`src/rtl/uart_tx_mmio.sv`:
```
// Memory-mapped 8N1 UART transmitter: CPU byte writes are queued in a small FIFO
// and shifted out LSB first; a status word is readable at the same I/O address.
module uart_tx_mmio #(
    parameter int CLK_FREQ_HZ   = 50000000,
    parameter int BAUD          = 115200,
    parameter int FIFO_DEPTH    = 8,
    parameter int IO_CTRL_BIT   = 22,
    parameter int UART_CTRL_BIT = 4
) (
    input  logic        clk_i,
    input  logic        rst_ni,
    input  logic [31:0] mem_addr_i,
    input  logic        mem_rstrb_i,
    output logic [31:0] mem_rdata_o,
    input  logic [3:0]  mem_wmask_i,
    input  logic [31:0] mem_wdata_i,
    output logic        uart_tx_o
);
    // DIV must be at least 2 so the baud counter has a reload value of at least 1.
    localparam int DIV     = CLK_FREQ_HZ / BAUD;
    localparam int CNT_W   = $clog2(DIV);
    localparam int PTR_W   = $clog2(FIFO_DEPTH);
    localparam int CNT_F_W = PTR_W + 1;

    localparam logic [CNT_W-1:0]   DIV_M1    = CNT_W'(DIV - 1);
    localparam logic [CNT_F_W-1:0] DEPTH_CNT = CNT_F_W'(FIFO_DEPTH);

    typedef enum logic [1:0] {
        IDLE,
        START,
        DATA,
        STOP
    } state_t;

    function automatic logic [3:0] sat_count(input logic [CNT_F_W-1:0] c);
        if (32'(c) > 32'd15) begin
            return 4'hF;
        end
        return 4'(c);
    endfunction

    logic                 sel;
    logic                 push_req;
    logic                 rd_req;
    logic                 push_ok;
    logic                 pop;
    logic                 fifo_empty;
    logic                 fifo_full;
    logic                 busy;
    logic [31:0]          status;
    logic                 line_bit;
    logic                 unused_bits;

    logic [7:0]           fifo_mem [FIFO_DEPTH];
    logic [PTR_W-1:0]     wr_ptr;
    logic [PTR_W-1:0]     rd_ptr;
    logic [CNT_F_W-1:0]   fifo_cnt;
    logic                 overflow;

    state_t               state;
    logic [CNT_W-1:0]     baud_cnt;
    logic [2:0]           bit_idx;
    logic [7:0]           shift;
    logic                 tx_q;
    logic [31:0]          rdata_q;

    assign sel      = mem_addr_i[IO_CTRL_BIT] & mem_addr_i[UART_CTRL_BIT];
    assign push_req = sel & mem_wmask_i[0];
    assign rd_req   = sel & mem_rstrb_i;

    assign unused_bits = ^{mem_addr_i, mem_wmask_i[3:1], mem_wdata_i[31:8]};

    assign fifo_empty = (fifo_cnt == '0);
    assign fifo_full  = (fifo_cnt == DEPTH_CNT);

    // A pop happens from IDLE, or at the last cycle of a stop bit so frames run back to back.
    assign pop = !fifo_empty &&
                 ((state == IDLE) || ((state == STOP) && (baud_cnt == '0)));

    // A full FIFO still accepts a push when a pop frees a slot on the same edge.
    assign push_ok = push_req && (!fifo_full || pop);

    assign busy = !fifo_empty || (state != IDLE);

    always_comb begin
        status      = '0;
        status[0]   = busy;
        status[1]   = fifo_full;
        status[2]   = overflow;
        status[7:4] = sat_count(fifo_cnt);
    end

    always_comb begin
        line_bit = 1'b1;
        case (state)
            START:   line_bit = 1'b0;
            DATA:    line_bit = shift[0];
            default: line_bit = 1'b1;
        endcase
    end

    always_ff @(posedge clk_i) begin
        if (push_ok) begin
            fifo_mem[wr_ptr] <= mem_wdata_i[7:0];
        end
    end

    always_ff @(posedge clk_i or negedge rst_ni) begin
        if (!rst_ni) begin
            wr_ptr   <= '0;
            rd_ptr   <= '0;
            fifo_cnt <= '0;
            overflow <= 1'b0;
        end else begin
            if (push_ok) begin
                wr_ptr <= wr_ptr + PTR_W'(1);
            end
            if (pop) begin
                rd_ptr <= rd_ptr + PTR_W'(1);
            end
            case ({push_ok, pop})
                2'b10:   fifo_cnt <= fifo_cnt + CNT_F_W'(1);
                2'b01:   fifo_cnt <= fifo_cnt - CNT_F_W'(1);
                default: fifo_cnt <= fifo_cnt;
            endcase
            // A dropped push on the same edge as a status read keeps the flag set.
            if (push_req && !push_ok) begin
                overflow <= 1'b1;
            end else if (rd_req) begin
                overflow <= 1'b0;
            end
        end
    end

    always_ff @(posedge clk_i or negedge rst_ni) begin
        if (!rst_ni) begin
            rdata_q <= '0;
        end else begin
            rdata_q <= rd_req ? status : 32'h0;
        end
    end

    always_ff @(posedge clk_i) begin
        if (pop) begin
            shift <= fifo_mem[rd_ptr];
        end else if ((state == DATA) && (baud_cnt == '0)) begin
            shift <= {1'b0, shift[7:1]};
        end
    end

    always_ff @(posedge clk_i or negedge rst_ni) begin
        if (!rst_ni) begin
            state    <= IDLE;
            baud_cnt <= '0;
            bit_idx  <= '0;
            tx_q     <= 1'b1;
        end else begin
            tx_q <= line_bit;
            case (state)
                IDLE: begin
                    if (pop) begin
                        baud_cnt <= DIV_M1;
                        state    <= START;
                    end
                end
                START: begin
                    if (baud_cnt == '0) begin
                        baud_cnt <= DIV_M1;
                        bit_idx  <= '0;
                        state    <= DATA;
                    end else begin
                        baud_cnt <= baud_cnt - CNT_W'(1);
                    end
                end
                DATA: begin
                    if (baud_cnt == '0) begin
                        baud_cnt <= DIV_M1;
                        if (bit_idx == 3'd7) begin
                            state <= STOP;
                        end else begin
                            bit_idx <= bit_idx + 3'd1;
                        end
                    end else begin
                        baud_cnt <= baud_cnt - CNT_W'(1);
                    end
                end
                STOP: begin
                    if (baud_cnt == '0) begin
                        if (pop) begin
                            baud_cnt <= DIV_M1;
                            state    <= START;
                        end else begin
                            state <= IDLE;
                        end
                    end else begin
                        baud_cnt <= baud_cnt - CNT_W'(1);
                    end
                end
                default: state <= IDLE;
            endcase
        end
    end

    assign uart_tx_o   = tx_q;
    assign mem_rdata_o = rdata_q;

endmodule

```
`config.mk`:
```
export PLATFORM = asap7
export DESIGN_NAME = uart_tx_mmio
export DESIGN_NICKNAME = d
export VERILOG_FILES = /design/src/rtl/uart_tx_mmio.sv
export SDC_FILE = /design/constraint.sdc
export NUM_CORES = 1
export LEC_CHECK = 0
export ABC_CLOCK_PERIOD_IN_PS = 735
export BUFFER_PORTS_ARGS = -buffer_cell BUFx2_ASAP7_75t_R
export CAP_MARGIN = 20
export CORE_MARGIN = 1
export CORE_UTILIZATION = 56
export CORNER = TC
export CTS_CLUSTER_SIZE = 20
export DETAILED_ROUTE_END_ITERATION = 10
export GPL_TIMING_DRIVEN = 0
export HOLD_SLACK_MARGIN = 12.0
export PLACE_DENSITY_LB_ADDON = 0.25
export SLEW_MARGIN = 40
export SYNTH_ARGS = -nofsm -noshare
export SYNTH_HDL_FRONTEND = slang
export SYNTH_SLANG_ARGS = --single-unit
```
`constraint.sdc`:
```
# times in ps, capacitances in fF
create_clock -name clk_i -period 735 [get_ports clk_i]
set_clock_uncertainty 20 [all_clocks]
set_input_delay 73.5 -clock clk_i [delete_from_list [all_inputs] [get_ports clk_i]]
set_output_delay 73.5 -clock clk_i [all_outputs]
set_load 2 [all_outputs]
```
==> metrics.yaml, run 1 <==
outcome: "finished, final reports clean"
diodes: 0
yosysWarningCount: 1
relSlewSlack: 0.520
netlist-cell-type-count: 39
seq_power_share: 0.526
grt_pass1_vias: 4847
endpoint_kind: "flop"
fin_crit_sh: 0.509
synth_top_cells_by_area: "DFFHQNx1 27%, DFFASRHQNx1 16%, AO21x1 8.3%"
synth_top_flop_cell: "DFFHQNx1"
pwr-share-clk: 0.155
crit_buf_inv: 1
syn_avg_cell_area_sq_um: 0.129
crit_type: "reg2reg"
cts-root-buf: "BUFx4"
pin_count: 104
cts_tree: "built"
syn_inst: 608
crit_top_cell: "AO31x2"
fmax_mhz: 2670
holdPathStages: 2
cts_resized: 0
netlist_area_sq_um: 78.6
p_per_area_nw_per_um2: 6660
netlist.area_leader.share: 0.267
finalWeightedCongestion: 0.573
cp_slowest_cell: "DFFASRHQNx1"
start_util: 0.575
ctsHtreeMaxLevel: 3
power_switching_uw: 176
numCtsBuffers: 9
grtUsageTotal: 0.0915
rrSetupSlack_ps: 361
die_area_sq_um: 192
cellLeakagePower_nw: 74.9
crit_chain: "AND5x2 > AO31x2 > BUFx6f > AND2x2 > FAx1 > AND3x1 > AO31x2 > XNOR2x2"
ys_seq_area_frac: 0.426
dr.pass1.iters: 4
crit_fanout: 10
wire_per_inst_microns: 1.76
port_buffers: 21
drtIter0Drc: 145
finalSetupTns_ps: 0
total_power_uw: 579
r2r-start: "baud_cnt[0]$_DFF_PN0_"
tightest_slew_ps: 154
setup_viol: 0
hold_path.class: "in2reg"
path_clk_slew_ps: 30
hold_viol: 0
r2r_cells: 8
clock_sinks: 105
hold_start: "mem_wdata_i[6]"
die_x_microns: 13.9
holdPathEnd: "fifo_mem[7][6]$_DFFE_PP_"
dpl.hpwl_mm: 1.02
min_period_ps: 374
nets: 771
critical_path_arrival_ps: 404
grt_setup_unrepaired: "false"
overflow: 0
die_height_microns: 13.9
fillCellCount: 744
p_sw_frac: 0.305
drv_slew: 0
startpoint: "baud_cnt[0]$_DFF_PN0_"
drtAntennaViolNets: 0
synth_top_cell_by_area: "DFFHQNx1"
rows: 43
wl_mm: 1.39
internal-power_uw: 403
core_region_area_sq_um: 137
routed_via_density: 6.69
slowest_delay_ps: 88
drive_above_1_share: 0.273
maxCapViolCount: 0
grt_max_degree: 34
max-vdd-ir-drop_mv: 2.83
cp.required_ps: 764
start_kind: "flop"
num_vias: 5284
clk_latency_ps: 67
combinationalPowerShare: 0.320
clockBufferDepth: 2
area_growth_pct: 10.6
drc: 0
crit_family: "simple AND/OR/NAND/NOR gates"
grt_pass1_wl_mm: 2.29
synth_async_sr_flop_share: 0.314
r2r-end: "fifo_cnt[2]$_DFFE_PN0P_"
synth.ff_latch_count: 105
[logic make-up after synthesis]
group,Yosys count,share of synthesized area
simple gates,184,0.214
compound gates,163,0.217
buf+inv,144,0.121
flops,105,0.426
xor+xnor,9,0.0184
other cells,2,0.00111
fa+ha+maj,1,0.00260
[worst register-to-register path, delay by kind of cell (launching register included)]
kind / cells / stage delay [ps]
buf+inv: 1 / 25
fa+ha+maj: 1 / 29
xor+xnor: 1 / 22
compound gates: 2 / 58
flops: 1 / 88
simple gates: 3 / 116
[Yosys cell counts (all sizes together) (2+ instances only)]
library cell	n
XNOR2	8
DFFHQN	72
OA211	43
OR3	21
NAND3	3
NAND2	44
OA21	16
BUF	67
OAI22	3
OR5	2
AND5	3
OR2	2
NOR2	75
OAI21	4
AO21	79
AO31	2
DFFASRHQN	33
AO32	8
AOI21	4
AND4	5
OR4	2
INV	77
AND2	7
AND3	19
[layer usage]
metal / wire length, microns / part of all wire / global-route usage
M3: 704 / 0.51 / 0.191
M6: 0 / 0 / 0
M7: 0 / 0 / 0
M4: 136 / 0.098 / 0.0197
M5: 29 / 0.021 / 0.0240
M2: 521 / 0.37 / 0.211
[worst max-delay path by stage]
stage                              end  slack, ps  cells past startpoint
2_1_floorplan  fifo_cnt[2]$_DFFE_PN0P_        392                      8
3_3_place_gp   fifo_cnt[2]$_DFFE_PN0P_        374                      8
6_report       fifo_cnt[2]$_DFFE_PN0P_        361                      8
3_5_place_dp   fifo_cnt[2]$_DFFE_PN0P_        371                      8
4_1_cts        fifo_cnt[2]$_DFFE_PN0P_        364                      8
5_1_grt        fifo_cnt[2]$_DFFE_PN0P_        353                      8
[power by group through the flow]
stage | sequential, mW | combinational [mW] | clock [mW]
3_5_place_dp | 0.312 | 0.183 | 0
2_1_floorplan | 0.308 | 0.167 | 0
4_1_cts | 0.305 | 0.185 | 0.0907
3_3_place_gp | 0.311 | 0.182 | 0
6_report | 0.304 | 0.185 | 0.0896
5_1_grt | 0.308 | 0.196 | 0.0960
[state kept, by name (all words and copies together) (netlist names)]
name         count
fifo_mem        64
baud_cnt         9
shift            8
mem_rdata_o      7
fifo_cnt         4
bit_idx          3
rd_ptr           3
wr_ptr           3
state            2
overflow         1
uart_tx_o        1
[layout make-up]
type | count | area [sq um] | area share
Timing Repair Buffer | 24 | 1.75 | 0.0201
Clock buffer | 14 | 1.49 | 0.0171
Sequential cell | 105 | 33.5 | 0.385
Inverter | 77 | 3.37 | 0.0387
Multi-Input combinational cell | 357 | 35.5 | 0.408
Tie cell | 58 | 2.54 | 0.0292
Clock inverter | 2 | 0.146 | 0.00168
Buffer | 67 | 6.17 | 0.0709
Tap cell | 86 | 2.51 | 0.0288
[placed cells by master (no fill, tap or decap), drive strengths merged, types with 7 or more instances in the layout]
| cell | n |
|---|---|
| AND2 | 7 |
| AND3 | 19 |
| AO21 | 79 |
| AO32 | 8 |
| BUF | 105 |
| DFFASRHQN | 33 |
| DFFHQN | 72 |
| INV | 79 |
| NAND2 | 44 |
| NOR2 | 75 |
| OA21 | 16 |
| OA211 | 43 |
| OR3 | 21 |
| TIEHI | 33 |
| TIELO | 25 |
| XNOR2 | 8 |
[per-stage QoR]
stage | setup WS (ps) | area [sq um] | hold slack [ps] | utilization | std cells
6_report | 361 | 87.0 | 15.0 | 0.636 | 790
5_1_grt | 353 | 87.0 | 12.1 | 0.636 | 790
4_1_cts | 364 | 87.0 | 15.2 | 0.636 | 790
3_5_place_dp | 371 | 85.1 | 40.0 | 0.623 | 771
3_3_place_gp | 374 | 85.1 | 38.4 | 0.623 | 771
2_1_floorplan | 392 | 81.1 | 26.8 | - | 664
[timing repair]
item	4_1_cts	5_1_grt
hold buffers	3	0
setup buffers	0	0
hold endpoints to repair	8	0
Note: power is estimated with default switching activity, not from simulation.
==> inputs of run 2 (changes only) <==
--- a/config.mk
+++ b/config.mk
@@ -5,7 +5,8 @@
 export SDC_FILE = /design/constraint.sdc
 export NUM_CORES = 1
 export LEC_CHECK = 0
-export ABC_CLOCK_PERIOD_IN_PS = 735
+export ABC_AREA = 1
+export ABC_CLOCK_PERIOD_IN_PS = 380
 export BUFFER_PORTS_ARGS = -buffer_cell BUFx2_ASAP7_75t_R
 export CAP_MARGIN = 20
 export CORE_MARGIN = 1
==> constraint.sdc (replaced) <==
# times in ps, capacitances in fF
create_clock -name clk_i -period 380 [get_ports clk_i]
set_clock_uncertainty 20 [all_clocks]
set_input_delay 38 -clock clk_i [delete_from_list [all_inputs] [get_ports clk_i]]
set_output_delay 38 -clock clk_i [all_outputs]
set_load 2 [all_outputs]
==> run 2 against run 1 <==
Sequential share of layout area shrank 7.2 points. Largest power group is now combinational logic. Highest routed layer unchanged. Global-route usage grew 0.70 points. Combinational power grew to 5.5 times the previous value. Non-clock buffer count grew 43.
==> metrics.yaml, run 2 <==
diodes: 0
hold_viol: 0
maxCapViolCount: 0
total_power_mw: 1.86
finalSetupTns_ps: 0
endpoint_kind: "flop"
grt_pass1_wl_mm: 2.83
finalWeightedCongestion: 0.569
dpl.hpwl_mm: 1.29
p_per_area_nw_per_um2: 17400
slowest_delay_ps: 80
drtAntennaViolNets: 0
wire_per_inst_microns: 1.91
ys_seq_area_frac: 0.357
grtUsageTotal: 0.0984
critical_path_arrival_ps: 408
rows: 47
holdPathEnd: "fifo_mem[1][0]$_DFFE_PP_"
hold_path.class: "in2reg"
synth.ff_latch_count: 105
synth_common_cells: "115 x INVx1, 74 x OAI21x1, 72 x DFFHQNx1"
syn_avg_cell_area_sq_um: 0.131
crit_fanout: 5
start_util: 0.573
combinationalPowerShare: 0.550
cts-root-buf: "BUFx4"
pwr-share-clk: 0.112
power_switching_uw: 781
r2r_cells: 12
p_sw_frac: 0.420
crit_family: "simple AND/OR/NAND/NOR gates"
drv_slew: 0
crit_chain: "NOR2x1 > NOR2x2 > NOR2x2 > INVx2 > AOI21x1 > NOR2x2 > NOR2x2 > NAND2x2 > BUFx6f > BUFx6f > OAI21x1 > NAND2x1"
rrSetupSlack_ps: 8
grt_max_degree: 34
syn_inst: 719
regMostFlops: "fifo_mem"
synth_async_sr_flop_share: 0.314
grt_setup_unrepaired: "true"
drtIter0Drc: 147
r2r-end: "fifo_mem[2][7]$_DFFE_PP_"
drc: 0
synth.most_common_cell: "INVx1"
clockBufferDepth: 2
reg_top3: "fifo_mem (64), baud_cnt (9), shift (8)"
numCtsBuffers: 9
start_kind: "flop"
crit_type: "reg2reg"
fmax_mhz: 2690
synth_top_cell_by_area: "DFFHQNx1"
final_core_util: 0.653
die_height_microns: 14.9
internal-power_mw: 1.08
cellLeakagePower_nw: 84.8
tightest_slew_ps: 145
crit_buf_inv: 3
nets: 924
fillCellCount: 818
clk_latency_ps: 71
netlist_area_sq_um: 93.9
hold_start: "mem_wdata_i[0]"
ctsHtreeMaxLevel: 3
die_area_sq_um: 223
netlist-cell-type-count: 34
path_clk_slew_ps: 35
place_area_sq_um: 100
seq_power_share: 0.338
crit_top_cell: "NOR2x2"
wl_mm: 1.81
r2r-start: "state[0]$_DFFE_PN0P_"
max-vdd-ir-drop_mv: 4.35
fin_crit_sh: 0.978
largest_register_ffs: 64
min_period_ps: 372
cp.required_ps: 416
final_cell_mix: "114 x INVx1, 92 x BUFx2, 74 x OAI21x1"
routed_via_density: 6.58
die_x_microns: 14.9
synth_top_cells_by_area: "DFFHQNx1 22%, DFFASRHQNx1 13%, NAND3x1 11%"
outcome: "finished, final reports clean"
overflow: 0
seqCellArea_sq_um: 33.5
fin_area_sq_um: 107
holdPathStages: 5
num_vias: 6260
synth_top_flop_cell: "DFFHQNx1"
yosysWarningCount: 1
drive_above_1_share: 0.313
relSlewSlack: 0.547
cp_slowest_cell: "DFFASRHQNx1"
area_growth_pct: 14.0
clock_sinks: 105
multi_input_area_sq_um: 49.5
netlist.area_leader.share: 0.224
port_buffers: 13
pin_count: 104
dr.pass1.iters: 4
core_region_area_sq_um: 164
final_common_cell: "INVx1"
cts_tree: "built"
setup_viol: 0
grt_pass1_vias: 5854
-- run 2: repair_timing --
item	CTS	global route
pin swaps	3	3
hold buffers	25	2
hold endpoints to repair	105	2
setup buffers	7	16
setup endpoints to repair	65	64
gates resized for setup	0	10
gates cloned	0	3
-- run 2: how the worst max path moves through the flow --
| stage | from | cells past startpoint | end | slack [ps] |
|---|---|---|---|---|
| floorplan | state[0]$_DFFE_PN0P_ | 10 | fifo_mem[3][0]$_DFFE_PP_ | 0.3 |
| global placement | state[0]$_DFFE_PN0P_ | 10 | fifo_mem[1][1]$_DFFE_PP_ | -34 |
| detailed placement | state[0]$_DFFE_PN0P_ | 10 | fifo_mem[1][1]$_DFFE_PP_ | -39 |
| CTS | state[1]$_DFFE_PN0P_ | 12 | fifo_mem[2][7]$_DFFE_PP_ | 3 |
| global route | state[1]$_DFFE_PN0P_ | 13 | fifo_mem[2][7]$_DFFE_PP_ | -2 |
| finish | state[0]$_DFFE_PN0P_ | 12 | fifo_mem[2][7]$_DFFE_PP_ | 8 |
-- run 2: worst reg2reg max path, stage delays in order, from the launching register on --
cell and delay (ps):
DFFASRHQNx1 80, NOR2x1 30, NOR2x2 22, NOR2x2 20, INVx2 12, AOI21x1 17, NOR2x2 30, NOR2x2 25
NAND2x2 30, BUFx6f 27, BUFx6f 20, OAI21x1 13, NAND2x1 15
-- run 2: power groups by stage --
stage               clock network [mW]  registers [mW]  logic, mW
floorplan                            0           0.637      0.869
global placement                     0           0.649      0.949
detailed placement                   0           0.651      0.965
CTS                              0.208           0.631      0.988
global route                     0.218           0.637       1.07
finish                           0.208           0.630       1.02
-- run 2: cells by family after synthesis --
group                    count (synthesis)  synth area share
other                                    2          0.000932
AND/OR/NAND/NOR                        217             0.281
XOR/XNOR                                15            0.0256
buffers and inverters                  187             0.116
adder cells (fa/ha/maj)                  1           0.00217
AO/OA/AOI/OAI                          192             0.217
flip-flops                             105             0.357
-- run 2: area by class of cell --
| class | count | area share |
|---|---|---|
| timing repair buffer | 66 | 0.0508 |
| buffer | 68 | 0.0538 |
| sequential | 105 | 0.313 |
| clock buffer | 12 | 0.0157 |
| multi-input combinational | 425 | 0.462 |
| tap | 94 | 0.0256 |
| clock inverter | 4 | 0.00545 |
| tie | 58 | 0.0237 |
| inverter | 119 | 0.0493 |
-- run 2: per-stage QoR --
step / cells / setup WS [ps] / hold WS, ps
2_1_floorplan: 775 / 0.308 / -8.67
3_3_place_gp: 882 / -34.1 / 33.1
3_5_place_dp: 882 / -38.9 / 34.1
4_1_cts: 930 / 3.32 / 12.2
5_1_grt: 951 / -2.08 / 12.2
6_report: 951 / 8.19 / 11.7
-- run 2: per-layer routing --
metal	up-vias	wire length, microns	global-route usage
M6	0	0	0
M7	-	0	0
M2	3415	690	0.222
M4	54	142	0.0225
M1	2469	-	-
M5	0	34	0.0212
M3	322	945	0.211
==> inputs of run 3 (changes only) <==
--- a/config.mk
+++ b/config.mk
@@ -17,6 +17,7 @@
 export GPL_TIMING_DRIVEN = 0
 export HOLD_SLACK_MARGIN = 12.0
 export PLACE_DENSITY_LB_ADDON = 0.25
+export REMOVE_ABC_BUFFERS = 1
 export SLEW_MARGIN = 40
 export SYNTH_ARGS = -nofsm -noshare
 export SYNTH_HDL_FRONTEND = slang
==> run 3 against run 2 <==
Worst hold slack better by 1.5 ps. Final cell count decreased by 2.2%. Critical path depth is the same. Clock power fell by 9.6%. Global-route usage down 0.15 points. Via count fell by 1.7%. Sequential power rose by 2%. Routed wire length down 4.0%. Count of clock-buffer cells in the layout increased by 1. Design area shrank 0.71%. Power shrank 0.53%.
==> metrics.yaml, run 3 (synthesized netlist as in run 2, its figures left out) <==
overflow: 0
cp.required_ps: 415
clk_latency_ps: 68
drtIter0Drc: 66
area_growth_pct: 13.2
port_buffers: 21
numCtsBuffers: 9
die_height_microns: 14.9
fillCellCount: 841
drv_slew: 0
slowest_delay_ps: 77
drc: 0
fin_crit_sh: 0.971
grt_pass1_wl_mm: 2.83
r2r-end: "fifo_mem[7][3]$_DFFE_PP_"
clock_sinks: 105
max-vdd-ir-drop_mv: 5.06
seqCellArea_sq_um: 33.5
rows: 47
endpoint_kind: "flop"
fin_area_sq_um: 106
crit_chain: "AND2x4 > NOR2x2 > NOR2x2 > INVx1 > AOI21x1 > NOR2x2 > NOR2x2 > NAND2x2 > BUFx3 > BUFx3 > OAI21x1 > NAND2x2"
drive_above_1_share: 0.297
die_x_microns: 14.9
dpl.hpwl_mm: 1.18
outcome: "finished, final reports clean"
min_period_ps: 369
rrSetupSlack_ps: 11
crit_type: "reg2reg"
wl_mm: 1.74
cts-root-buf: "BUFx4"
p_per_area_nw_per_um2: 17400
r2r-start: "state[1]$_DFFE_PN0P_"
largest_register_ffs: 64
crit_top_cell: "NOR2x2"
wire_per_inst_microns: 1.87
ctsHtreeMaxLevel: 3
clockBufferDepth: 2
grt_pass1_vias: 5870
critical_path_arrival_ps: 405
r2r_cells: 12
num_vias: 6151
hold_path.class: "in2async"
nets: 903
dr.pass1.iters: 4
routed_via_density: 6.61
reg_top3: "fifo_mem (64), baud_cnt (9), shift (8)"
start_kind: "flop"
crit_fanout: 10
crit_family: "simple AND/OR/NAND/NOR gates"
die_area_sq_um: 223
start_util: 0.573
setup_viol: 0
pin_count: 104
hold_viol: 0
drtAntennaViolNets: 0
wl_m2_microns: 639
dr_wl_m4_microns: 129
path_clk_slew_ps: 31
cp_slowest_cell: "DFFASRHQNx1"
place_area_sq_um: 98.9
cts_tree: "built"
grt_max_degree: 35
crit_buf_inv: 3
regMostFlops: "fifo_mem"
diodes: 0
worst-path-stages: 12
core_region_area_sq_um: 164
final_core_util: 0.649
finalWeightedCongestion: 0.555
tightest_slew_ps: 179
final_cell_mix: "113 x INVx1, 74 x OAI21x1, 72 x DFFHQNx1"
fmax_mhz: 2710
maxCapViolCount: 0
grtUsageTotal: 0.0970
total_power_mw: 1.85
cellLeakagePower_nw: 84.7
multi_input_area_sq_um: 49.5
final_common_cell: "INVx1"
wl_m3_microns: 935
relSlewSlack: 0.439
## run 3: cell count changes in the layout (fill, tap and decap cells not counted), moves of 2 or more
cell    before  now
BUFx10       1    6
BUFx12       0    2
BUFx2       92   55
BUFx5        2    0
BUFx3       26   38
BUFx8        0    2
BUFx4f       3    1
## run 3: report_power, final
group | switching [mW] | internal [mW] | total (mW)
Combinational | 0.567 | 0.454 | 1.02
Sequential | 0.0934 | 0.549 | 0.643
Clock | 0.110 | 0.0781 | 0.188
## run 3: stage by stage
step | setup slack (ps) | hold WS [ps] | instances | TNS [ps]
after floorplan | -85.8 | -8.67 | 707 | -5526
after global placement | -151 | 33.5 | 822 | -10619
after detailed placement | -145 | 33.5 | 845 | -7219
after CTS | -0.0951 | 15.6 | 916 | -0.0951
after global routing | -0.775 | 14.1 | 930 | -0.932
final | 10.8 | 13.2 | 930 | 0
## run 3: layout make-up
class / count / area share
clock buffers: 13 / 0.0145
clock inverters: 3 / 0.00247
inverters: 119 / 0.0498
multi-input cells: 425 / 0.466
flip-flops and latches: 105 / 0.315
well taps: 94 / 0.0258
tie cells: 58 / 0.0239
repair buffers: 113 / 0.102
## run 3: worst max path at each step
stage | from | end | slack [ps]
floorplan | state[1]$_DFFE_PN0P_ | fifo_mem[1][0]$_DFFE_PP_ | -86
global placement | rd_ptr[0]$_DFFE_PN0P_ | shift[4]$_DFFE_PP_ | -151
detailed placement | baud_cnt[0]$_DFF_PN0_ | fifo_mem[7][2]$_DFFE_PP_ | -145
finish | state[1]$_DFFE_PN0P_ | fifo_mem[7][3]$_DFFE_PP_ | 11
global route | state[1]$_DFFE_PN0P_ | fifo_mem[7][3]$_DFFE_PP_ | -0.8
CTS | fifo_cnt[3]$_DFFE_PN0P_ | fifo_mem[3][1]$_DFFE_PP_ | -0.1
## run 3: worst reg2reg max path, stage by stage (launching register included)
cell         delay, ps
DFFASRHQNx1         77
AND2x4              32
NOR2x2              14
NOR2x2              17
INVx1               16
AOI21x1             20
NOR2x2              27
NOR2x2              23
NAND2x2             20
BUFx3               21
BUFx3               28
OAI21x1             26
NAND2x2             17
## run 3: what timing repair did
| item | in CTS | in global routing |
|---|---|---|
| pin swaps | 7 | 5 |
| hold buffers | 33 | 0 |
| setup endpoints to repair | 84 | 37 |
| hold endpoints to repair | 105 | 0 |
| setup buffers | 22 | 15 |
| resized for setup | 3 | 0 |
## run 3: layer usage
layer  global-route usage  vias to the layer above  share of wire
M7                      0                        -              0
M5                 0.0250                        0          0.021
M1                      -                     2427              -
M3                  0.213                      297           0.54
M2                  0.213                     3387           0.37
M6                      0                        0              0
M4                 0.0168                       40          0.074
